[config.mk]
export PLATFORM = ihp-sg13g2
export DESIGN_NAME = downscale_average_flat
export DESIGN_NICKNAME = d
export VERILOG_FILES = /design/src/rtl/downscale_average_pkg.sv /design/src/rtl/downscale_average_if.sv /design/src/rtl/downscale_average_addr_gen.sv /design/src/rtl/downscale_average.sv /design/src/flat_wrapper.sv
export SDC_FILE = /design/constraint.sdc
export NUM_CORES = 1
export LEC_CHECK = 0
export BUFFER_PORTS_ARGS = -buffer_cell sg13g2_buf_2
export CAP_MARGIN = 20
export CORE_MARGIN = 20
export CORE_UTILIZATION = 50
export DETAILED_ROUTE_END_ITERATION = 6
export PLACE_DENSITY = 0.74
export SETUP_SLACK_MARGIN = 0.1
export SKIP_LAST_GASP = 1
export SYNTH_ARGS = -nofsm -noshare
export SYNTH_HDL_FRONTEND = slang
export SYNTH_SLANG_ARGS = --single-unit
[constraint.sdc]
create_clock -name clk -period 4.63 [get_ports clk]
set_input_delay 0.926 -clock clk [delete_from_list [all_inputs] [get_ports clk]]
set_output_delay 0.926 -clock clk [all_outputs]
set_load 0.01 [all_outputs]
[src/rtl/downscale_average_pkg.sv]
// downscale_average_pkg: shared state encoding, widths and fator constants for the scaler blocks
package downscale_average_pkg;
    typedef enum logic [2:0] {IDLE, LOAD, READ, DRAIN, WRITE, DONE} state_t;
    localparam int ADDR_W = 19;
    localparam int PIX_W = 8;
    localparam int ACC_W = 12;
    localparam logic [2:0] FATOR_1 = 3'd1;
    localparam logic [2:0] FATOR_2 = 3'd2;
    localparam logic [2:0] FATOR_4 = 3'd4;
    function automatic logic fator_ok(input logic [2:0] f);
        return f == FATOR_1 || f == FATOR_2 || f == FATOR_4;
    endfunction
    function automatic logic [1:0] sh_of(input logic [2:0] f);
        return f == FATOR_4 ? 2'd2 : f == FATOR_2 ? 2'd1 : 2'd0;
    endfunction
endpackage

[src/rtl/downscale_average_if.sv]
// downscale_average_if: control, ROM read and RAM write signals of the scaler
interface downscale_average_if;
    import downscale_average_pkg::*;
    logic start;
    logic [2:0] fator;
    logic [ADDR_W-1:0] rom_addr;
    logic [PIX_W-1:0] rom_data;
    logic [ADDR_W-1:0] ram_wraddr;
    logic [PIX_W-1:0] ram_data;
    logic ram_wren;
    logic busy;
    logic done;
    logic erro;
    modport master(
        input start, fator, rom_data,
        output rom_addr, ram_wraddr, ram_data, ram_wren, busy, done, erro
    );
    modport slave(
        output start, fator, rom_data,
        input rom_addr, ram_wraddr, ram_data, ram_wren, busy, done, erro
    );
endinterface

[src/rtl/downscale_average_addr_gen.sv]
// downscale_addr_gen: block/intra-block counters plus source and destination address math
module downscale_addr_gen
    import downscale_average_pkg::*;
#(
    parameter int LARGURA = 160,
    parameter int ALTURA = 120
) (
    input  logic clk,
    input  logic reset,
    input  logic clear,
    input  logic step,
    input  logic advance,
    input  logic [1:0] sh,
    output logic [ADDR_W-1:0] rd_addr,
    output logic [ADDR_W-1:0] wr_addr,
    output logic blk_end,
    output logic frame_end
);
    logic [ADDR_W-1:0] bx, by, nl, nh;
    logic [2:0] di, dj, fm1;
    logic last_x;
    assign fm1 = (3'd1 << sh) - 3'd1;
    assign nl = ADDR_W'(LARGURA) >> sh;
    assign nh = ADDR_W'(ALTURA) >> sh;
    assign last_x = bx == nl - 1'b1;
    assign blk_end = dj == fm1 && di == fm1;
    assign frame_end = last_x && by == nh - 1'b1;
    assign rd_addr = ((by << sh) + ADDR_W'(di)) * ADDR_W'(LARGURA) + (bx << sh) + ADDR_W'(dj);
    assign wr_addr = by * nl + bx;
    // dj/di walk the F x F block while reading; bx/by move to the next block on each write
    always_ff @(posedge clk or negedge reset) begin
        if (!reset) begin
            {bx, by, di, dj} <= '0;
        end else if (clear) begin
            {bx, by, di, dj} <= '0;
        end else if (step) begin
            dj <= dj == fm1 ? 3'd0 : dj + 3'd1;
            if (dj == fm1) di <= di == fm1 ? 3'd0 : di + 3'd1;
        end else if (advance) begin
            bx <= last_x ? '0 : bx + 1'b1;
            if (last_x) by <= by + 1'b1;
        end
    end
endmodule

[src/rtl/downscale_average.sv]
// downscale_average: box-filter decimation by 1/2/4; define DOWNSCALE_ROUND_EN for round-half-up output
module downscale_average
    import downscale_average_pkg::*;
#(
    parameter int LARGURA = 160,
    parameter int ALTURA = 120
) (
    input logic clk,
    input logic reset,
    downscale_average_if.master bus
);
    state_t state, state_nxt;
    logic [2:0] f;
    logic [1:0] sh;
    logic [ACC_W-1:0] acc, sum;
    logic [ADDR_W-1:0] addr_hold, rd_addr, wr_addr;
    logic rd_valid, erro, blk_end, frame_end, go;
    downscale_addr_gen #(.LARGURA(LARGURA), .ALTURA(ALTURA)) u_addr (
        .clk(clk),
        .reset(reset),
        .clear(state == LOAD),
        .step(state == READ),
        .advance(state == WRITE),
        .sh(sh),
        .rd_addr(rd_addr),
        .wr_addr(wr_addr),
        .blk_end(blk_end),
        .frame_end(frame_end)
    );
    assign go = bus.start && (state == IDLE || state == DONE);
`ifdef DOWNSCALE_ROUND_EN
    assign sum = acc + ((ACC_W'(f) * ACC_W'(f)) >> 1);
`else
    assign sum = acc;
`endif
    assign bus.busy = state inside {LOAD, READ, DRAIN, WRITE};
    assign bus.done = state == DONE;
    assign bus.erro = erro;
    assign bus.ram_wren = state == WRITE;
    assign bus.ram_wraddr = state == WRITE ? wr_addr : '0;
    assign bus.ram_data = state == WRITE ? PIX_W'(sum >> {sh, 1'b0}) : '0;
    assign bus.rom_addr = state == READ ? rd_addr : addr_hold;
    // state register
    always_ff @(posedge clk or negedge reset) begin
        if (!reset) state <= IDLE;
        else state <= state_nxt;
    end
    // next-state: read F*F samples, drain the ROM latency, write one pixel
    always_comb begin
        state_nxt = state;
        case (state)
            IDLE, DONE: state_nxt = go ? LOAD : state;
            LOAD: state_nxt = fator_ok(f) ? READ : DONE;
            READ: state_nxt = blk_end ? DRAIN : READ;
            DRAIN: state_nxt = WRITE;
            WRITE: state_nxt = frame_end ? DONE : READ;
            default: state_nxt = IDLE;
        endcase
    end
    // fator latch, error flag, held ROM address and accumulation of data arriving one cycle after each read
    always_ff @(posedge clk or negedge reset) begin
        if (!reset) begin
            {f, sh, erro, acc, rd_valid, addr_hold} <= '0;
        end else begin
            rd_valid <= state == READ;
            if (go) begin
                f <= bus.fator;
                erro <= 1'b0;
            end
            if (state == LOAD) begin
                sh <= sh_of(f);
                erro <= !fator_ok(f);
            end
            if (state == READ) addr_hold <= rd_addr;
            acc <= (state == LOAD || state == WRITE) ? '0 : rd_valid ? acc + ACC_W'(bus.rom_data) : acc;
        end
    end
endmodule

[src/flat_wrapper.sv]
// flat-port wrapper written by rule: the top's interface ports become plain ports
module downscale_average_flat import downscale_average_pkg::*;
#(
    parameter int LARGURA = 160,
    parameter int ALTURA = 120
)
  (clk, reset, bus_start, bus_fator, bus_rom_data, bus_rom_addr, bus_ram_wraddr, bus_ram_data, bus_ram_wren, bus_busy, bus_done, bus_erro);
  downscale_average_if bus_i ();
  input logic clk;
  input logic reset;
  input wire logic [$bits(bus_i.start)-1:0] bus_start;
  input wire logic [$bits(bus_i.fator)-1:0] bus_fator;
  input wire logic [$bits(bus_i.rom_data)-1:0] bus_rom_data;
  output wire logic [$bits(bus_i.rom_addr)-1:0] bus_rom_addr;
  output wire logic [$bits(bus_i.ram_wraddr)-1:0] bus_ram_wraddr;
  output wire logic [$bits(bus_i.ram_data)-1:0] bus_ram_data;
  output wire logic [$bits(bus_i.ram_wren)-1:0] bus_ram_wren;
  output wire logic [$bits(bus_i.busy)-1:0] bus_busy;
  output wire logic [$bits(bus_i.done)-1:0] bus_done;
  output wire logic [$bits(bus_i.erro)-1:0] bus_erro;
  assign bus_i.start = bus_start;
  assign bus_i.fator = bus_fator;
  assign bus_i.rom_data = bus_rom_data;
  assign bus_rom_addr = bus_i.rom_addr;
  assign bus_ram_wraddr = bus_i.ram_wraddr;
  assign bus_ram_data = bus_i.ram_data;
  assign bus_ram_wren = bus_i.ram_wren;
  assign bus_busy = bus_i.busy;
  assign bus_done = bus_i.done;
  assign bus_erro = bus_i.erro;
  downscale_average #(.LARGURA(LARGURA), .ALTURA(ALTURA)) u_core (.clk(clk), .reset(reset), .bus(bus_i));
endmodule
[ihp-sg13g2_excerpts/config.mk]
# Excerpt of ihp-sg13g2/config.mk
# A value set with ?= is a default, which the design's own settings replace.
export DONT_USE_CELLS += \
sg13g2_lgcp_1 \
sg13g2_sighold \
sg13g2_slgcp_1 \
sg13g2_dfrbp_2
export IO_PLACER_V ?= Metal2
export IO_PLACER_H ?= Metal3
export MIN_ROUTING_LAYER    ?= Metal2
export MAX_ROUTING_LAYER    ?= Metal5
[ihp-sg13g2_excerpts/tech.lef]
# Excerpt of ihp-sg13g2/lef/sg13g2_tech.lef
LAYER Metal1
  TYPE ROUTING ;
  DIRECTION HORIZONTAL ;
  PITCH 0.42 ;
  WIDTH 0.16 ;
END Metal1
LAYER Metal2
  TYPE ROUTING ;
  DIRECTION VERTICAL ;
  PITCH 0.48 ;
  WIDTH 0.20 ;
END Metal2
LAYER Metal3
  TYPE ROUTING ;
  DIRECTION HORIZONTAL ;
  PITCH 0.42 ;
  WIDTH 0.20 ;
END Metal3
LAYER Metal4
  TYPE ROUTING ;
  DIRECTION VERTICAL ;
  PITCH 0.48 ;
  WIDTH 0.20 ;
END Metal4
LAYER Metal5
  TYPE ROUTING ;
  DIRECTION HORIZONTAL ;
  PITCH 0.42 ;
  WIDTH 0.20 ;
END Metal5
# Excerpt of ihp-sg13g2/lef/sg13g2_stdcell.lef
SITE CoreSite
  CLASS CORE ;
  SIZE 0.48 BY 3.78 ;
END CoreSite
[ihp-sg13g2_excerpts/setRC.tcl]
# Excerpt of ihp-sg13g2/setRC.tcl
# kohm/um and pF/um, for estimates until the routed wires are extracted.
set_layer_rc -layer Metal2 -resistance 2.53519E-03 -capacitance 1.69121E-04
set_layer_rc -layer Metal3 -resistance 1.54329E-03 -capacitance 1.82832E-04
set_layer_rc -layer Metal4 -resistance 6.31424E-04 -capacitance 1.66454E-04
set_layer_rc -layer Metal5 -resistance 6.84051E-04 -capacitance 8.57431E-05
set_wire_rc -signal -resistance 2.07259E-03 -capacitance 1.73072E-04
set_wire_rc -clock -resistance 2.48603E-03 -capacitance 1.44812E-04
[ihp-sg13g2_excerpts/cells.lib]
/* An excerpt, not the whole library; the values are those that the flow read. Cells: for some kinds
   of gate, the type with the most total area after synthesis (run 1). Some cells of the worst setup
   path after synthesis (run 1) are included. Some of that path's arcs have their delay table, in
   full. Of an arc's conditions, only those that set its delay on the path are kept. The other
   tables are samples, cut to their first index points. Other cells, attributes and tables are
   omitted. */
/* ihp-sg13g2/lib/sg13g2_stdcell_typ_1p20V_25C.lib */
library (sg13g2_stdcell_typ_1p20V_25C) {
  delay_model : table_lookup;
  capacitive_load_unit (1,pf);
  leakage_power_unit : "1pW";
  time_unit : "1ns";
  voltage_unit : "1V";
  nom_temperature : 25;
  nom_voltage : 1.2;
  operating_conditions (sg13g2_stdcell_typ_1p20V_25C) {
    process : 1;
    temperature : 25;
    voltage : 1.2;
  }
  power_lut_template (POWER_7x7ds1) {
    variable_1 : input_transition_time;
    variable_2 : total_output_net_capacitance;
  }
  lu_table_template (TIMING_DELAY_7x7ds1) {
    variable_1 : input_net_transition;
    variable_2 : total_output_net_capacitance;
  }
  power_lut_template (passive_POWER_7x1ds1) {
    variable_1 : input_transition_time;
  }
  cell (sg13g2_a221oi_1) {
    area : 14.5152;
    pin (Y) {
      direction : "output";
      function : "!((A1*A2)+(B1*B2)+C1)";
      timing () {
        related_pin : "A2";
        timing_sense : negative_unate;
        timing_type : combinational;
        when : "(A1 * B1 * !B2 * !C1)";
        cell_rise (TIMING_DELAY_7x7ds1) {
          index_1 ("0.0186, 0.0966, 0.174, 0.3294, 0.6408, 1.263, 2.5074");
          index_2 ("0.001, 0.0234, 0.039, 0.0648, 0.108, 0.18, 0.3");
          values ( \
            "0.118621, 0.318279, 0.455509, 0.682144, 1.06126, 1.69295, 2.74547", \
            "0.148888, 0.349803, 0.48724, 0.714417, 1.09371, 1.72585, 2.77782", \
            "0.16945, 0.373222, 0.510878, 0.738071, 1.11769, 1.74922, 2.80309", \
            "0.200227, 0.415539, 0.554807, 0.782205, 1.16219, 1.79458, 2.84683", \
            "0.241427, 0.486626, 0.633852, 0.867223, 1.24912, 1.88153, 2.93511", \
            "0.2868, 0.592015, 0.759565, 1.01333, 1.41199, 2.05194, 3.10514", \
            "0.339234, 0.742133, 0.949066, 1.24206, 1.68704, 2.36914, 3.44898" \
          );
        }
      }
    }
    pin (A1) {
      direction : "input";
      capacitance : 0.00296655;
      rise_capacitance : 0.00294125;
      fall_capacitance : 0.00299185;
    }
    pin (A2) {
      direction : "input";
      capacitance : 0.00300247;
      rise_capacitance : 0.00305076;
      fall_capacitance : 0.00295419;
    }
    pin (B1) {
      direction : "input";
      capacitance : 0.00292453;
      rise_capacitance : 0.00291621;
      fall_capacitance : 0.00293285;
    }
    pin (B2) {
      direction : "input";
      capacitance : 0.00302059;
      rise_capacitance : 0.00308525;
      fall_capacitance : 0.00295594;
    }
    pin (C1) {
      direction : "input";
      capacitance : 0.0028559;
      rise_capacitance : 0.00293337;
      fall_capacitance : 0.00277843;
    }
  }
  cell (sg13g2_and4_1) {
    area : 14.5152;
    pin (X) {
      direction : "output";
      function : "(A*B*C*D)";
      timing () {
        related_pin : "B";
        timing_sense : positive_unate;
        timing_type : combinational;
        cell_fall (TIMING_DELAY_7x7ds1) {
          index_1 ("0.0186, 0.0966, 0.174, 0.3294, 0.6408, 1.263, 2.5074");
          index_2 ("0.001, 0.0234, 0.039, 0.0648, 0.108, 0.18, 0.3");
          values ( \
            "0.069027, 0.126704, 0.161655, 0.21889, 0.314599, 0.473541, 0.738497", \
            "0.106531, 0.165229, 0.200373, 0.257705, 0.353365, 0.512293, 0.777106", \
            "0.131452, 0.191854, 0.227064, 0.284519, 0.380124, 0.539298, 0.804158", \
            "0.167432, 0.231837, 0.267211, 0.324783, 0.420678, 0.579639, 0.844704", \
            "0.215501, 0.287487, 0.323903, 0.380821, 0.476645, 0.635543, 0.900492", \
            "0.274934, 0.359727, 0.397831, 0.455039, 0.551265, 0.709485, 0.974221", \
            "0.340357, 0.445713, 0.487522, 0.548319, 0.644209, 0.803527, 1.06868" \
          );
        }
      }
    }
    pin (A) {
      direction : "input";
      capacitance : 0.00236977;
      rise_capacitance : 0.0023564;
      fall_capacitance : 0.00238314;
    }
    pin (B) {
      direction : "input";
      capacitance : 0.00249579;
      rise_capacitance : 0.00253026;
      fall_capacitance : 0.00246131;
    }
    pin (C) {
      direction : "input";
      capacitance : 0.00249119;
      rise_capacitance : 0.00253497;
      fall_capacitance : 0.00244741;
    }
    pin (D) {
      direction : "input";
      capacitance : 0.00249915;
      rise_capacitance : 0.00255237;
      fall_capacitance : 0.00244592;
    }
  }
  cell (sg13g2_dfrbpq_1) {
    area : 48.9888;
    cell_leakage_power : 510.516;
    pin (Q) {
      direction : "output";
      function : "IQ";
    }
    pin (CLK) {
      direction : "input";
      capacitance : 0.00276968;
      rise_capacitance : 0.00296935;
      fall_capacitance : 0.00253673;
      internal_power () {
        rise_power (passive_POWER_7x1ds1) {
          index_1 ("0.0186, 0.0966, 0.174");
          values ( \
            "0.0110468, 0.0106605, 0.0106869" \
          );
        }
      }
    }
    pin (D) {
      direction : "input";
      capacitance : 0.00141962;
      rise_capacitance : 0.00140953;
      fall_capacitance : 0.00142972;
    }
    pin (RESET_B) {
      direction : "input";
      capacitance : 0.00508666;
      rise_capacitance : 0.00509659;
      fall_capacitance : 0.00507838;
    }
    ff (IQ,IQN) {
      clear : "RESET_B'";
      clocked_on : "CLK";
      next_state : "D";
    }
  }
  cell (sg13g2_nor4_1) {
    area : 10.8864;
    pin (Y) {
      direction : "output";
      function : "!(A+B+C+D)";
      timing () {
        related_pin : "B";
        timing_sense : negative_unate;
        timing_type : combinational;
        cell_rise (TIMING_DELAY_7x7ds1) {
          index_1 ("0.0186, 0.0966, 0.174, 0.3294, 0.6408, 1.263, 2.5074");
          index_2 ("0.001, 0.0234, 0.039, 0.0648, 0.108, 0.18, 0.3");
          values ( \
            "0.110973, 0.377816, 0.561058, 0.863887, 1.37066, 2.21586, 3.62286", \
            "0.136035, 0.404107, 0.587948, 0.891238, 1.39861, 2.24406, 3.65119", \
            "0.152795, 0.425111, 0.609337, 0.912966, 1.42021, 2.26533, 3.6744", \
            "0.176436, 0.465207, 0.650311, 0.954239, 1.46609, 2.30749, 3.71512", \
            "0.20601, 0.536736, 0.730395, 1.03846, 1.54689, 2.39279, 3.80151", \
            "0.242056, 0.649116, 0.865109, 1.19216, 1.71385, 2.56176, 3.97013", \
            "0.303205, 0.820733, 1.07775, 1.44935, 2.01475, 2.89457, 4.31428" \
          );
        }
      }
    }
    pin (A) {
      direction : "input";
      capacitance : 0.00298675;
      rise_capacitance : 0.0029524;
      fall_capacitance : 0.00302109;
    }
    pin (B) {
      direction : "input";
      capacitance : 0.003003;
      rise_capacitance : 0.00299387;
      fall_capacitance : 0.00301212;
    }
    pin (C) {
      direction : "input";
      capacitance : 0.00297233;
      rise_capacitance : 0.00298617;
      fall_capacitance : 0.00295848;
    }
    pin (D) {
      direction : "input";
      capacitance : 0.00283259;
      rise_capacitance : 0.00292446;
      fall_capacitance : 0.00274073;
    }
  }
  cell (sg13g2_o21ai_1) {
    area : 9.072;
    cell_leakage_power : 126.64;
    pin (Y) {
      direction : "output";
      function : "!((A1+A2)*B1)";
    }
    pin (A1) {
      direction : "input";
      capacitance : 0.00337155;
      rise_capacitance : 0.00346418;
      fall_capacitance : 0.00327892;
    }
    pin (A2) {
      direction : "input";
      capacitance : 0.0033406;
      rise_capacitance : 0.00352754;
      fall_capacitance : 0.00315366;
    }
    pin (B1) {
      direction : "input";
      capacitance : 0.00320963;
      rise_capacitance : 0.00329962;
      fall_capacitance : 0.00311964;
    }
  }
  cell (sg13g2_xnor2_1) {
    area : 14.5152;
    cell_leakage_power : 194.767;
    pin (Y) {
      direction : "output";
      function : "!(A^B)";
      internal_power () {
        related_pin : "B";
        rise_power (POWER_7x7ds1) {
          index_1 ("0.0186, 0.0966");
          index_2 ("0.001, 0.0234");
          values ( \
            "0.00795466, 0.0079216", \
            "0.00761747, 0.00777512" \
          );
        }
      }
    }
    pin (A) {
      direction : "input";
      capacitance : 0.00562179;
      rise_capacitance : 0.00565498;
      fall_capacitance : 0.0055886;
    }
    pin (B) {
      direction : "input";
      capacitance : 0.00508831;
      rise_capacitance : 0.00510961;
      fall_capacitance : 0.00506701;
    }
  }
}
### After elaboration in Yosys (flattened, before gate mapping)

Index checks and enable logic that the tools add are counted.

* bits in registers: 85
* bits of input ports: 14
* output and inout port bits: 50
* logic and storage cells: 94

* add/sub/neg operators: 12
* multiply operators: 2
* equal/unequal tests: 14
* shift-type cells: 6
* muxes and demuxes: 29
* reduce and logical (&&, ||, !) cells: 20

Operator list (number)
* 2-to-1 mux 19 bit: 10
* adder 19 x 1 -> 19 bit, second input constant: 2
* adder 19 bit: 2
* adder 19 x 3 -> 19 bit: 2
* equality test 19 bit: 2
* left shift 19 x 2 -> 19 bit: 2
* subtractor 19 x 1 -> 19 bit, second input constant: 2
* 2-to-1 mux 3 bit: 10
* 2-to-1 mux 12 bit: 2
* multiplier 19 x 19 -> 19 bit: 1
* multiplier 19 x 3 -> 14 bit, second input constant: 1
* >> shifter 7 x 2 -> 19 bit, first input constant: 1
* >> shifter 8 x 2 -> 19 bit, first input constant: 1
* one-hot mux 3 bit (5 select lines): 1
* adder 12 x 8 -> 12 bit: 1
* nonzero test 2 bit: 6
* >> shifter 12 x 3 -> 8 bit: 1
* equality test 3 x 2 -> 1 bit, second input constant: 3
* equality test 3 bit, second input constant: 3
* 2-to-1 mux 8 bit: 1
* adder 3 x 1 -> 3 bit, second input constant: 2
* equality test 3 x 1 -> 1 bit, second input constant: 2
* equality test 3 bit: 2
* logical OR 1 bit: 4
* other kinds (13): 19

### Longest topological paths before layout

Gate-level depths: netlist (run 1).

* word-level depth: 7
* mapped depth: 23
* gate-level depth less buffers: 15

### By module

Synthesis (run 1) repeated with hierarchy kept, for this count alone.

* cells, all modules: 1817
* area total of the unflattened synthesis: 21945.3 um^2

By module, submodules not included
* downscale_addr_gen: instances 1, cells an instance 1545, area each 17393.2 um^2, sequential area each 2155.5 um^2
* downscale_average: instances 1, cells an instance 272, area each 4552.1 um^2, sequential area each 2008.5 um^2

### Worst setup path after synthesis (run 1)

OpenSTA, ideal clock, no wires.

* kind: register to output
* start point: reg u_core.sh[1]
* end point: out bus_rom_addr[18]
* arrival: 2.761 ns
* data required time: 3.704 ns
* setup slack: 0.943 ns
* stages on the path, launching flop included: 22
* path buffers: 6
* path through: dfrbpq_1 -> buf_16 -> mux2_1 -> a22oi_1 -> buf_2 -> o21ai_1 -> buf_4 -> a21o_1 -> buf_4 -> a221oi_1 -> xnor2_1 -> or3_1 -> buf_8 -> a21o_1 -> buf_8 -> and4_1 -> nor4_1 -> nand4_1 -> and4_1 -> nor4_2 -> a21o_1 -> nand4_1

* word-level cells in the longest chain between the ends: 6
* elaborated cells on any way between the ends: 7
* classes of those cells: add/sub (3); mul (1); shift (2); mux (1)

RTL lines
* start: declaration: RTL line downscale_average.sv:14 `logic [1:0] sh;`
* start signal: assignment: RTL line downscale_average.sv:71 `sh <= sh_of(f);`
* left shift 19 x 2 -> 19 bit: RTL line downscale_average_addr_gen.sv:28 `assign rd_addr = ((by << sh) + ADDR_W'(di)) * ADDR_W'(LARGURA) + (bx << sh) + ADDR_W'(dj);`
* adder 19 x 3 -> 19 bit: RTL line downscale_average_addr_gen.sv:28
* multiplier 19 x 3 -> 14 bit: RTL line downscale_average_addr_gen.sv:28
* adder 19 bit (*): RTL line downscale_average_addr_gen.sv:28
* adder 19 x 3 -> 19 bit (*): RTL line downscale_average_addr_gen.sv:28
* 2-to-1 mux 19 bit (*): RTL line downscale_average.sv:42 `assign bus.rom_addr = state == READ ? rd_addr : addr_hold;`
* end: declaration: RTL line flat_wrapper.sv:14 `output wire logic [$bits(bus_i.rom_addr)-1:0] bus_rom_addr;`

Mark *: on every way between the ends. The rest lies on a longest branch, timed or not.

### Worst setup path in the final report (run 1)

* start point: reg u_core.u_addr.by[3]
* end point: out bus_ram_wraddr[18]

* word-level cells in the longest chain between the ends: 3

RTL lines
* start: declaration: RTL line downscale_average_addr_gen.sv:19 `logic [ADDR_W-1:0] bx, by, nl, nh;`
* start signal: assignment: RTL line downscale_average_addr_gen.sv:41 `if (last_x) by <= by + 1'b1;`
* multiplier 19 x 19 -> 19 bit: RTL line downscale_average_addr_gen.sv:29 `assign wr_addr = by * nl + bx;`
* adder 19 bit: RTL line downscale_average_addr_gen.sv:29
* 2-to-1 mux 19 bit: RTL line downscale_average.sv:40 `assign bus.ram_wraddr = state == WRITE ? wr_addr : '0;`
* end: declaration: RTL line flat_wrapper.sv:15 `output wire logic [$bits(bus_i.ram_wraddr)-1:0] bus_ram_wraddr;`

Every way passes these cells.

### The excerpt's cells in the synthesized netlist (run 1)

Instances and area
* dfrbpq_1: number 85, area 4164.0 um^2
* xnor2_1: number 138, area 2003.1 um^2
* o21ai_1: number 150, area 1360.8 um^2
* a221oi_1: number 25, area 362.9 um^2
* nor4_1: number 22, area 239.5 um^2
* and4_1: number 10, area 145.2 um^2
* other types (32): number 1248, area 12305.4 um^2
* all cells: number 1678, area 20580.9 um^2

### Slew, load and delay along the worst setup path after synthesis (run 1)

OpenSTA, ideal clock, no wires.

* kind: register to output
* launch clock arrival: 0.0000 ns

Arc by arc
* dfrbpq_1: timing arc CLK->Q, edge in and out rise->rise, input transition 0.0000 ns, load 0.0173 pF, arc delay 0.1948 ns, arrival at the output 0.1948 ns
* buf_16: timing arc A->X, edge in and out rise->rise, input transition 0.0798 ns, load 0.0559 pF, arc delay 0.0965 ns, arrival at the output 0.2914 ns
* mux2_1: timing arc S->X, edge in and out rise->fall, input transition 0.0304 ns, load 0.0079 pF, arc delay 0.1640 ns, arrival at the output 0.4554 ns
* a22oi_1: timing arc B1->Y, edge in and out fall->rise, input transition 0.0492 ns, load 0.0027 pF, arc delay 0.0790 ns, arrival at the output 0.5344 ns
* buf_2: timing arc A->X, edge in and out rise->rise, input transition 0.0670 ns, load 0.0144 pF, arc delay 0.1000 ns, arrival at the output 0.6344 ns
* o21ai_1: timing arc B1->Y, edge in and out rise->fall, input transition 0.0426 ns, load 0.0036 pF, arc delay 0.0484 ns, arrival at the output 0.6827 ns
* buf_4: timing arc A->X, edge in and out fall->fall, input transition 0.0416 ns, load 0.0237 pF, arc delay 0.0893 ns, arrival at the output 0.7720 ns
* a21o_1: timing arc A1->X, edge in and out fall->fall, input transition 0.0336 ns, load 0.0036 pF, arc delay 0.1050 ns, arrival at the output 0.8770 ns
* buf_4: timing arc A->X, edge in and out fall->fall, input transition 0.0294 ns, load 0.0333 pF, arc delay 0.0900 ns, arrival at the output 0.9671 ns
* a221oi_1: timing arc A2->Y, edge in and out fall->rise, input transition 0.0401 ns, load 0.0051 pF, arc delay 0.1637 ns, arrival at the output 1.1307 ns
* xnor2_1: timing arc B->Y, edge in and out rise->fall, input transition 0.1343 ns, load 0.0134 pF, arc delay 0.1378 ns, arrival at the output 1.2686 ns
* or3_1: timing arc B->X, edge in and out fall->fall, input transition 0.0982 ns, load 0.0084 pF, arc delay 0.1817 ns, arrival at the output 1.4502 ns
* buf_8: timing arc A->X, edge in and out fall->fall, input transition 0.0507 ns, load 0.0140 pF, arc delay 0.0829 ns, arrival at the output 1.5331 ns
* a21o_1: timing arc A2->X, edge in and out fall->fall, input transition 0.0220 ns, load 0.0084 pF, arc delay 0.1233 ns, arrival at the output 1.6564 ns
* buf_8: timing arc A->X, edge in and out fall->fall, input transition 0.0436 ns, load 0.0169 pF, arc delay 0.0806 ns, arrival at the output 1.7370 ns
* and4_1: timing arc B->X, edge in and out fall->fall, input transition 0.0228 ns, load 0.0059 pF, arc delay 0.0836 ns, arrival at the output 1.8206 ns
* nor4_1: timing arc B->Y, edge in and out fall->rise, input transition 0.0338 ns, load 0.0062 pF, arc delay 0.1779 ns, arrival at the output 1.9984 ns
* nand4_1: timing arc D->Y, edge in and out rise->fall, input transition 0.1689 ns, load 0.0074 pF, arc delay 0.1787 ns, arrival at the output 2.1771 ns
* and4_1: timing arc B->X, edge in and out fall->fall, input transition 0.1333 ns, load 0.0057 pF, arc delay 0.1309 ns, arrival at the output 2.3081 ns
* nor4_2: timing arc B->Y, edge in and out fall->rise, input transition 0.0334 ns, load 0.0144 pF, arc delay 0.1920 ns, arrival at the output 2.5000 ns
* a21o_1: timing arc B1->X, edge in and out rise->rise, input transition 0.1818 ns, load 0.0029 pF, arc delay 0.1157 ns, arrival at the output 2.6157 ns
* nand4_1: timing arc A->Y, edge in and out rise->fall, input transition 0.0324 ns, load 0.0114 pF, arc delay 0.1458 ns, arrival at the output 2.7614 ns

* arrival: 2.7614 ns
* data required time: 3.7040 ns
* setup slack: 0.9426 ns

==> results.md, run 1 <==
- Core area: about 40000 sq um
- Clock Pin Slew Worst Setup and Hold Paths: 0.03 ns
- Initial drt markers: between 800 and 900
- Vias in the first global route: 11200
- GR Layer Usage Metal4: 0.00141
- Routed length on Metal2: ~22000 um
- P per Cell Area: about 160 nW/um^2
- Max-fanout violation count: 1
- Slew Viols, Final: 0
- Worst Hold End: u_core.addr_hold[14]
- Total power: approximately 3.5 mW
- Nets: approximately 1800
- Worst setup EP type: output port
- Gpl congestion: approximately 0.53
- Cells after synthesis: roughly 1700
- Synth Net Count: 1692
- Status: finished, violations left
- Crit-path max FO: 8
- Share of cells above drive strength 1: 0.0961
- VDD IR-drop max: 3.86 mV
- Routing usage on Metal3: 0.164
- R2R setup slack: between 1 and 1.5 ns
- Failing checks: fanout limit
- Max frequency: 228 MHz
- Xor and xnor area share after synthesis: 0.133
- Fin. Hold Viols: 0
- Die Y: approximately 240 um
- Clock sinks: 85
- Worst Skew: 0.0201 ns
- Compound-cell area share of the yosys netlist: 0.176
- Simple-gate share of the synthesized area: 0.310
- Clock Tree Root: buf_8
- Total Die Area: 59000 sq um
- Placed cell areas: ~20000 sq um
- Largest family of logic cells by synthesized area: simple AND/OR/NAND/NOR gates
- Non-filler cells, final: 1780
- H-tree lvl count: 4
- Post-Syn Area per Cell: ~12 sq um
- TritonCTS buffer count: 17
- Hold path cells: 2
- Avg Vias per Cell: around 6.8
- Clock latency at the later pin of the worst-skew pair: 0.31 ns
- FP Rows: between 50 and 60
- Final Instance Area: around 22000 sq um
- Critical path class: reg -> out
- Top Ports: 64
- Placed cell count: 1690
- Area growth, synth to finish: 5.77%
- Largest net degree at the start of global routing: 17
- Total grt overflow: 0
- Final min period: around 4.4 ns
- GRT Util Overall: 0.0994
- Slew HR: 0.740
- Worst-case clock buffer depth: 2
- DR pass1 iterations: 5
- DRT antenna net count: 0
- Synth unique cells: 38
- Detailed-route DRC error count: 0
- Max cap viols: 0
- Synthesis warning total: 1
- CP Data Required Time: approximately 3.7 ns
- Post-synthesis mux area share: 0.0644
- Most common cell after layout, fill and taps aside: nor2_1
- DP Wirelength: 35900 um
- #FFs+latches synth: 85
- Most frequent cells in the layout: 183 x nor2_1, 172 x buf_1, 150 x o21ai_1, 148 x nand2_1, 138 x xnor2_1
- Via count: 12100
- Hold crit path type: reg -> reg
- LEAKAGE: approximately 1200 nW
- CP Launch Type: flip-flop
- Routing usage on Metal2: 0.240
- Setup TNS: 0 ns
- Final Cycle Share: 0.947
- Routed length on Metal3: between 20000 and 25000 um
- Initial Utilization: 0.517
- Final setup vio count: 0
- CTS tree: built
- Metal4 wire len: roughly 2700 um
- Post-DR wirelength/cell: between 20 and 30 um
- Reg-to-reg endpoint: u_core.addr_hold[18]
- Die width: 243 um
- Hold path start: u_core.addr_hold[14]
- Most Crowded Layer GR: Metal2
- Synthesized area: slightly above 20000 sq um
- Actual slew at the worst max-slew pin: 0.652 ns
- Crit Reg-Reg Startpoint: u_core.u_addr.by[3]
- ANT cells: 0
- RSZ-0062 raised after global routing: yes
- Port buffer count: 63
- Crit path arrival time: around 3.5 ns
- Final WL: around 46000 um
- Initial antenna violation count: 0
- Sequential fraction of the synthesis area: 0.202
- First-pass GRT wire length: between 70000 and 80000 um
- # Taps: 0
- Reg2reg path depth: 21
[through the flow]
step	utilization	worst slack, ns	hold slack, ns
2_1_floorplan	-	0.943	0.299
3_3_place_gp	0.508	0.468	0.282
3_5_place_dp	0.508	0.269	0.287
4_1_cts	0.532	0.0893	0.297
5_1_grt	0.547	0.0400	0.311
6_report	0.547	0.245	0.293
[critical path, stage by stage (launching register included)]
cell      delay (ns)
dfrbpq_1        0.19
buf_1           0.15
buf_1           0.19
buf_1           0.21
xnor2_1         0.14
mux2_1          0.18
a221oi_1        0.16
buf_2           0.14
xnor2_1         0.13
or3_1           0.18
a22oi_1         0.16
nand2_1         0.13
nand4_1         0.08
buf_4           0.11
nand3_1         0.11
a221oi_1        0.20
buf_2           0.15
o21ai_1         0.09
nand4_1         0.06
buf_2           0.10
a21o_1          0.07
nand4_1         0.12
buf_2           0.11
[layer usage]
layer | vias up | share of wire
Metal4 | 14 | 0.058
Metal3 | 491 | 0.45
Metal5 | - | 0.0029
Metal1 | 5953 | -
Metal2 | 5593 | 0.49
[cell usage after synthesis, drive strengths merged]
master,number,area [sq um]
a21o,29,368
a21oi,114,1040
a221oi,25,363
a22oi,45,488
and2,46,417
and3,18,229
and4,10,145
buf,206,2070
dfrbpq,85,4160
inv,49,276
mux2,50,907
mux4,11,419
nand2,154,1120
nand2b,34,308
nand3,75,680
nand3b,15,191
nand4,26,283
nor2,187,1360
nor2b,38,345
nor3,48,443
nor4,27,348
o21ai,150,1360
or2,29,265
or3,8,102
or4,10,145
xnor2,138,2000
xor2,51,740
[power breakdown]
part	internal, mW	switching [mW]
combinational	0.593	0.843
sequential	1.18	0.0721
clock	0.525	0.264
total	2.29	1.18
[cells by family (layout without fill, tap and decap cells)]
group / after synthesis / count (layout)
AO/OA/AOI/OAI: 363 / 363
flip-flops: 85 / 85
multiplexers: 61 / 61
XOR/XNOR: 189 / 189
AND/OR/NAND/NOR: 725 / 725
buffers and inverters: 255 / 357
[final cells by class]
class / count / area [sq um]
clock inverter: 11 / 59.9
fill: 2331 / 18000
clock buffer: 17 / 749
sequential: 85 / 4170
inverter: 49 / 283
multi-input combinational: 1338 / 14200
timing repair buffer: 280 / 2280
[how the worst max path moves through the flow]
stage	start	endpoint	slack, ns	cells past startpoint
CTS	u_core.sh[1]	bus_ram_wraddr[18]	0.09	23
global route	u_core.u_addr.by[3]	bus_ram_wraddr[18]	0.04	22
floorplan	u_core.sh[1]	bus_rom_addr[18]	0.94	21
global placement	u_core.u_addr.by[2]	bus_rom_addr[18]	0.47	18
finish	u_core.u_addr.by[3]	bus_ram_wraddr[18]	0.24	22
detailed placement	u_core.sh[1]	bus_ram_wraddr[18]	0.27	21
[flip-flops by register name, indices dropped and copies added (netlist names)]
register and cells:
u_core.addr_hold 19, u_core.u_addr.dj 3, u_core.acc 12, u_core.sh 2
u_core.u_addr.bx 19, u_core.state 3, u_core.u_addr.by 19, u_core.u_addr.di 3
u_core.f 3, u_core.rd_valid 1, u_core.bus.erro 1
[repair_timing]
item | in CTS | in global routing
pin swaps | 6 | 35
hold buffers | 0 | 0
setup endpoints to repair | 5 | 9
gates resized for setup | 2 | 55
setup buffers | 14 | 48
No activity file was read; power rests on OpenSTA's default activity.
==> run 2, diff against run 1 <==
--- a/config.mk
+++ b/config.mk
@@ -5,12 +5,12 @@
 export SDC_FILE = /design/constraint.sdc
 export NUM_CORES = 1
 export LEC_CHECK = 0
-export BUFFER_PORTS_ARGS = -buffer_cell sg13g2_buf_2
 export CAP_MARGIN = 20
 export CORE_MARGIN = 20
 export CORE_UTILIZATION = 50
 export DETAILED_ROUTE_END_ITERATION = 6
-export PLACE_DENSITY = 0.74
+export DONT_BUFFER_PORTS = 1
+export PLACE_DENSITY = 0.72
 export SETUP_SLACK_MARGIN = 0.1
 export SKIP_LAST_GASP = 1
 export SYNTH_ARGS = -nofsm -noshare
==> run 2 against run 1 <==
The run still ends with fanout limit unresolved. Worst setup slack improved by 0.030 ns. Sequential power barely moved. Global-route usage fell by 0.32 points. Final cell count fell by 4.9%. Critical path type unchanged. Maximum frequency rose by 0.69%.
==> results.md, run 2 (same netlist as run 1, synthesis figures left out) <==
- Initial drt markers: 723 (was 853)
- Clock Pin Slew Worst Setup and Hold Paths: 0.03 ns (about the same)
- Initial antenna violation count: 0 (unchanged)
- Reg area: 4170 sq um (about the same)
- GRT Util Overall: 0.0961 (was 0.0994)
- Core area: 39800 sq um (unchanged)
- Via count: 11500 (was 12100)
- Setup TNS: 0 ns (unchanged)
- Avg Vias per Cell: 6.78 (was 6.77)
- Fillcell total: 2383 (was 2331)
- ANT cells: 0 (unchanged)
- Top Ports: 64 (unchanged)
- Clock Tree Root: buf_8 (unchanged)
- Footprint of the multi-input gates: 14200 sq um (about the same)
- CTS tree: built (unchanged)
- Die Y: 243 um (unchanged)
- Crit path arrival time: 3.43 ns (was 3.46 ns)
- Total Die Area: 59000 sq um (unchanged)
- Detailed-route DRC error count: 0 (unchanged)
- Reg-to-reg endpoint: u_core.addr_hold[18] (unchanged)
- Fin. Hold Viols: 0 (unchanged)
- Nets: 1698 (was 1785)
- Area growth, synth to finish: 1.75% (was 5.77%)
- Post-DR wirelength/cell: 26.0 um (was 25.8 um)
- Slew HR: 0.728 (was 0.740)
- # Taps: 0 (unchanged)
- Most frequent cells in the layout: 184 x nor2_1, 150 x o21ai_1, 149 x nand2_1, 147 x buf_1, 138 x xnor2_1 (was 183 x nor2_1, 172 x buf_1, 150 x o21ai_1, 148 x nand2_1, 138 x xnor2_1)
- Crit-path max FO: 8 (unchanged)
- LEAKAGE: 1260 nW (was 1220 nW)
- Slew Viols, Final: 0 (unchanged)
- Die width: 243 um (unchanged)
- CP Launch Type: flip-flop (unchanged)
- Top Registers: u_core.addr_hold: 19 flops, u_core.u_addr.bx: 19 flops, u_core.u_addr.by: 19 flops (unchanged)
- P per Cell Area: 162 nW/um^2 (was 160 nW/um^2)
- Final min period: 4.36 ns (was 4.39 ns)
- Share of cells above drive strength 1: 0.0567 (was 0.0961)
- DP Wirelength: 34400 um (was 35900 um)
- Final WL: 44000 um (was 46000 um)
- Clock sinks: 85 (unchanged)
- Worst Skew: 0.0204 ns (was 0.0201 ns)
- Most common cell after layout, fill and taps aside: nor2_1 (unchanged)
- FP Rows: 52 (unchanged)
- Hold path start: u_core.state[0] (was u_core.addr_hold[14])
- DR pass1 iterations: 4 (was 5)
- Worst-case clock buffer depth: 2 (unchanged)
- First-pass GRT wire length: 68000 um (was 70900 um)
- Max cap viols: 0 (unchanged)
- Actual slew at the worst max-slew pin: 0.682 ns (was 0.652 ns)
- Total grt overflow: 0 (unchanged)
- Max-fanout violation count: 1 (unchanged)
- Final setup vio count: 0 (unchanged)
- CP startpoint: u_core.sh[0] (was u_core.u_addr.by[3])
- Worst setup EP type: output port (unchanged)
- Initial Utilization: 0.517 (unchanged)
- Vias in the first global route: 10700 (was 11200)
- Hold crit path type: reg -> reg (unchanged)
- Max frequency: 230 MHz (was 228 MHz)
- Largest net degree at the start of global routing: 86 (was 17)
- H-tree lvl count: 4 (unchanged)
- Reg2reg path depth: 21 (unchanged)
- CP Data Required Time: 3.70 ns (about the same)
- Critical path class: reg -> out (unchanged)
- VDD IR-drop max: 7.13 mV (was 3.86 mV)
- RSZ-0062 raised after global routing: yes (unchanged)
- DRT antenna net count: 0 (unchanged)
- Crit Reg-Reg Startpoint: u_core.u_addr.by[1] (was u_core.u_addr.by[3])
- Failing checks: fanout limit (unchanged)
- Final Core Density: 0.526 (was 0.547)
- Gpl congestion: 0.510 (was 0.528)
- R2R setup slack: 1.37 ns (was 1.43 ns)
- Critical path endpoint: bus_ram_wraddr[18] (unchanged)
- Port buffer count: 0 (was 63)
- Clock latency at the later pin of the worst-skew pair: 0.31 ns (about the same)
- TritonCTS buffer count: 17 (unchanged)
- Final Cycle Share: 0.941 (was 0.947)
- Status: finished, violations left (unchanged)
[run 2: cell types whose count changed in the layout (fill, tap and decap cells not counted), sizes merged]
| cell | previous run | this run |
|---|---|---|
| buf | 297 | 210 |
[run 2: critical path: stages, from the launching register on]
cell      delay [ns]
dfrbpq_2        0.24
buf_2           0.15
buf_1           0.16
mux2_1          0.21
nor2_1          0.15
or4_1           0.17
a221oi_1        0.12
or3_1           0.20
o21ai_1         0.11
a22oi_1         0.09
buf_2           0.11
o21ai_1         0.17
nand4_1         0.14
buf_2           0.12
a21oi_1         0.11
a221oi_1        0.06
buf_2           0.13
buf_1           0.07
o21ai_1         0.08
nand4_1         0.22
a21o_1          0.17
nand4_1         0.05
buf_4           0.10
[run 2: metal layers]
| layer | vias to the layer above | global-route usage | wire (um) |
|---|---|---|---|
| Metal5 | - | 0 | 27 |
| Metal4 | 4 | 0.000296 | 2320 |
| Metal3 | 436 | 0.161 | 20300 |
| Metal2 | 5255 | 0.231 | 21400 |
| Metal1 | 5780 | - | - |
[run 2: final cells by class]
type / instances / area share
Multi-Input combinational cell: 1338 / 0.676
Clock inverter: 11 / 0.00286
Sequential cell: 85 / 0.199
Inverter: 49 / 0.0133
Timing Repair Buffer: 193 / 0.0730
Clock buffer: 17 / 0.0358
[run 2: repair_timing]
item	CTS	global route
pin swaps	6	38
setup endpoints to repair	5	8
hold buffers	0	0
setup buffers	5	44
resized for setup	5	41
[run 2: worst min-delay path by stage]
| stage | end | slack [ns] | cells after the start |
|---|---|---|---|
| finish | u_core.state[1] | 0.31 | 1 |
| global route | u_core.state[1] | 0.32 | 1 |
| CTS | u_core.state[1] | 0.31 | 1 |
| detailed placement | u_core.state[1] | 0.30 | 1 |
| global placement | u_core.state[1] | 0.31 | 1 |
| floorplan | u_core.bus.erro | 0.30 | 2 |
[run 2: through the flow]
stage | std cells | instance area [sq um] | total power, mW | hold slack (ns) | setup slack (ns)
3_5_place_dp | 1616 | 19600 | 2.55 | 0.301 | 0.341
2_1_floorplan | 1678 | 20600 | 2.35 | 0.299 | 0.943
3_3_place_gp | 1616 | 19600 | 2.52 | 0.309 | 0.403
4_1_cts | 1649 | 20400 | 3.36 | 0.310 | 0.0711
5_1_grt | 1693 | 20900 | 3.59 | 0.324 | 0.0306
6_report | 1693 | 20900 | 3.39 | 0.310 | 0.275
[run 2: where the power goes]
| group | internal [mW] | switching [mW] | total, mW |
|---|---|---|---|
| sequential | 1.18 | 0.0691 | 1.25 |
| clock | 0.525 | 0.270 | 0.796 |
| combinational | 0.547 | 0.803 | 1.35 |
| total | 2.25 | 1.14 | 3.39 |
==> run 3, diff against run 2 <==
==> constraint.sdc (replaced) <==
create_clock -name clk -period 4.7 [get_ports clk]
set_input_delay 0.94 -clock clk [delete_from_list [all_inputs] [get_ports clk]]
set_output_delay 0.94 -clock clk [all_outputs]
set_load 0.01 [all_outputs]
==> run 3 against run 2 <==
The run still ends with fanout limit unresolved. Highest routed layer unchanged. Critical path type unchanged. First-iteration DRC count increased by 1.1%. Critical endpoint is now bus_rom_addr[18]. Critical path depth decreased by 4. Die area unchanged.
==> results.md, run 3 (same netlist as run 1, synthesis figures left out) <==
- Nets: 1684 (was 1698)
- Failing checks: fanout limit (unchanged)
- Fin. Hold Viols: 0 (unchanged)
- Max-fanout violation count: 1 (unchanged)
- Final Instance Area: 20800 sq um (was 20900 sq um)
- Non-filler cells, final: 1679 (was 1693)
- # Taps: 0 (unchanged)
- Slew Viols, Final: 0 (unchanged)
- Fin Hold WS: 0.332 ns (was 0.310 ns)
- Clock sinks: 85 (unchanged)
- Total grt overflow: 0 (unchanged)
- Net Sw Power: 1.14 mW (about the same)
- Crit Reg-Reg Startpoint: u_core.u_addr.by[1] (unchanged)
- Largest stage delay, worst path: 0.27 ns (was 0.24 ns)
- Initial drt markers: 731 (was 723)
- P per Cell Area: 161 nW/um^2 (was 162 nW/um^2)
- Port buffer count: 0 (unchanged)
- Final Cycle Share: 0.933
- Final WL: 44900 um (was 44000 um)
- Core area: 39800 sq um (unchanged)
- Actual slew at the worst max-slew pin: 0.659 ns (was 0.682 ns)
- Clock latency at the later pin of the worst-skew pair: 0.31 ns (about the same)
- Worst setup EP type: output port (unchanged)
- Final Core Density: 0.523 (was 0.526)
- Worst Skew: 0.00624 ns (was 0.0204 ns)
- H-tree lvl count: 4 (unchanged)
- Worst-case clock buffer depth: 2 (unchanged)
- Crit-path max FO: 7 (was 8)
- Slew HR: 0.737 (was 0.728)
- Placed cell areas: 19600 sq um (about the same)
- RSZ-0062 raised after global routing: yes (unchanged)
- CP Data Required Time: 3.76 ns (was 3.70 ns)
- Clock Pin Slew Worst Setup and Hold Paths: 0.03 ns (about the same)
- Power share of the clock group: 0.236 (was 0.235)
- P_int: 2.21 mW (was 2.25 mW)
- Max cap viols: 0 (unchanged)
- GRT Util Overall: 0.0990 (was 0.0961)
- Vias in the first global route: 10900 (was 10700)
- Final min period: roughly 4.4 ns
- Hold crit path type: reg -> reg (unchanged)
- Share of cells above drive strength 1: 0.0482 (was 0.0567)
- DRT antenna net count: 0 (unchanged)
- CP Launch Type: flip-flop (unchanged)
- Final setup vio count: 0 (unchanged)
- Hold path start: u_core.state[0] (unchanged)
- TritonCTS buffer count: 17 (unchanged)
- Crit path arrival time: 3.45 ns (was 3.43 ns)
- Sw Share: 0.341 (was 0.337)
- Top Ports: 64 (unchanged)
- Worst Hold End: u_core.state[1] (unchanged)
- CP Buf/Inv Count: 3 (was 7)
- CP top delay family: compound AO/OA/AOI/OAI gates (was simple AND/OR/NAND/NOR gates)
- Top Registers: u_core.addr_hold: 19 flops, u_core.u_addr.bx: 19 flops, u_core.u_addr.by: 19 flops (unchanged)
- VDD IR-drop max: 4.09 mV (was 7.13 mV)
- Critical path class: reg -> out (unchanged)
- First-pass GRT wire length: 69900 um (was 68000 um)
- Total Die Area: 59000 sq um (unchanged)
- Die Y: 243 um (unchanged)
- Post-DR wirelength/cell: 26.7 um (was 26.0 um)
- Clock Tree Root: buf_8 (unchanged)
- R2R setup slack: 1.38 ns (was 1.37 ns)
- Largest net degree at the start of global routing: 86 (unchanged)
- DP Wirelength: 34800 um (was 34400 um)
- Sequential share of power: 0.365 (was 0.367)
- Initial Utilization: 0.517 (unchanged)
- Placed cell count: 1618 (was 1616)
- Area growth, synth to finish: 1.23% (was 1.75%)
- FP Rows: 52 (unchanged)
- ANT cells: 0 (unchanged)
- Reg-to-reg endpoint: u_core.addr_hold[18] (unchanged)
- Via count: 11600 (was 11500)
- Critical path cell sequence: buf_2 -> nor2b_1 -> a22oi_1 -> buf_1 -> nor4_2 -> a21o_2 -> buf_1 -> nand4_1 -> a22oi_1 -> a21oi_1 -> a221oi_1 -> a21oi_2 -> xnor2_1 -> a221oi_1 -> and3_1 -> nor4_2 -> a21o_1 -> nand4_1 (was buf_2 -> buf_1 -> mux2_1 -> nor2_1 -> or4_1 -> a221oi_1 -> or3_1 -> o21ai_1 -> a22oi_1 -> buf_2 -> o21ai_1 -> nand4_1 -> buf_2 -> a21oi_1 -> a221oi_1 -> buf_2 -> buf_1 -> o21ai_1 -> nand4_1 -> a21o_1 -> nand4_1 -> buf_4)
- CTS tree: built (unchanged)
- Avg Vias per Cell: 6.89 (was 6.78)
- Gpl congestion: 0.517 (was 0.510)
- Detailed-route DRC error count: 0 (unchanged)
- Combinational Power Share: 0.398 (about the same)
- Worst path slowest cell: dfrbpq_1 (was dfrbpq_2)
- Max frequency: between 200 and 250 MHz
- Die width: 243 um (unchanged)
- Most common cell after layout, fill and taps aside: nor2_1 (unchanged)
- Initial antenna violation count: 0 (unchanged)
- Setup TNS: 0 ns (unchanged)
- LEAKAGE: 1280 nW (was 1260 nW)
- Most frequent cells in the layout: 187 x nor2_1, 151 x nand2_1, 150 x o21ai_1, 146 x buf_1, 138 x xnor2_1 (was 184 x nor2_1, 150 x o21ai_1, 149 x nand2_1, 147 x buf_1, 138 x xnor2_1)
- Hold path cells: 1 (unchanged)
- DR pass1 iterations: 5 (was 4)
- Reg2reg path depth: 18 (was 21)
- Status: finished, violations left (unchanged)
==> run 3: final cells by class <==
type / instances / area [sq um]
Timing Repair Buffer: 179 / 1410
Clock inverter: 11 / 59.9
Sequential cell: 85 / 4170
Multi-Input combinational cell: 1338 / 14200
Fill cell: 2320 / 19000
Clock buffer: 17 / 749
Inverter: 49 / 278
==> run 3: through the flow <==
step | total power [mW] | setup slack [ns]
2_1_floorplan | 2.31 | 0.999
3_3_place_gp | 2.49 | 0.384
3_5_place_dp | 2.52 | 0.321
4_1_cts | 3.32 | 0.103
5_1_grt | 3.54 | 0.0607
6_report | 3.36 | 0.313
==> run 3: power groups by stage <==
stage               logic [mW]  clock network [mW]  registers [mW]
floorplan                 1.13                   0            1.19
global placement          1.26                   0            1.23
detailed placement        1.29                   0            1.23
CTS                       1.30               0.803            1.22
global route              1.46               0.835            1.24
finish                    1.34               0.793            1.23
==> run 3: worst max-delay path by stage <==
stage	from	endpoint	depth (start not counted)
6_report	u_core.u_addr.by[1]	bus_rom_addr[18]	18
5_1_grt	u_core.u_addr.by[1]	bus_rom_addr[18]	18
4_1_cts	u_core.u_addr.by[1]	bus_rom_addr[17]	18
3_5_place_dp	u_core.sh[0]	bus_rom_addr[17]	19
3_3_place_gp	u_core.sh[0]	bus_rom_addr[17]	19
2_1_floorplan	u_core.sh[1]	bus_rom_addr[18]	21
==> run 3: routing by layer <==
metal   routed length [um]  part of all wire  track usage
Metal3               20800              0.46        0.166
Metal5                  97            0.0022            0
Metal4                2400             0.053     0.000963
Metal2               21600              0.48        0.236
==> run 3: timing repair <==
action,4_1_cts,5_1_grt
gates cloned,0,0
pin swaps,2,33
setup buffers,5,28
hold buffers,0,0
endpoints found under the setup margin,5,8
gates resized for setup,3,36
==> run 3: worst register-to-register path: stages, from the launching register on <==
cell      delay (ns)
dfrbpq_1        0.27
buf_2           0.16
nor2b_1         0.14
a22oi_1         0.15
buf_1           0.12
nor4_2          0.20
a21o_2          0.19
buf_1           0.16
nand4_1         0.17
a22oi_1         0.14
a21oi_1         0.09
a221oi_1        0.23
a21oi_2         0.10
xnor2_1         0.18
a221oi_1        0.14
and3_1          0.12
nor4_2          0.24
a21o_1          0.13
nand4_1         0.21
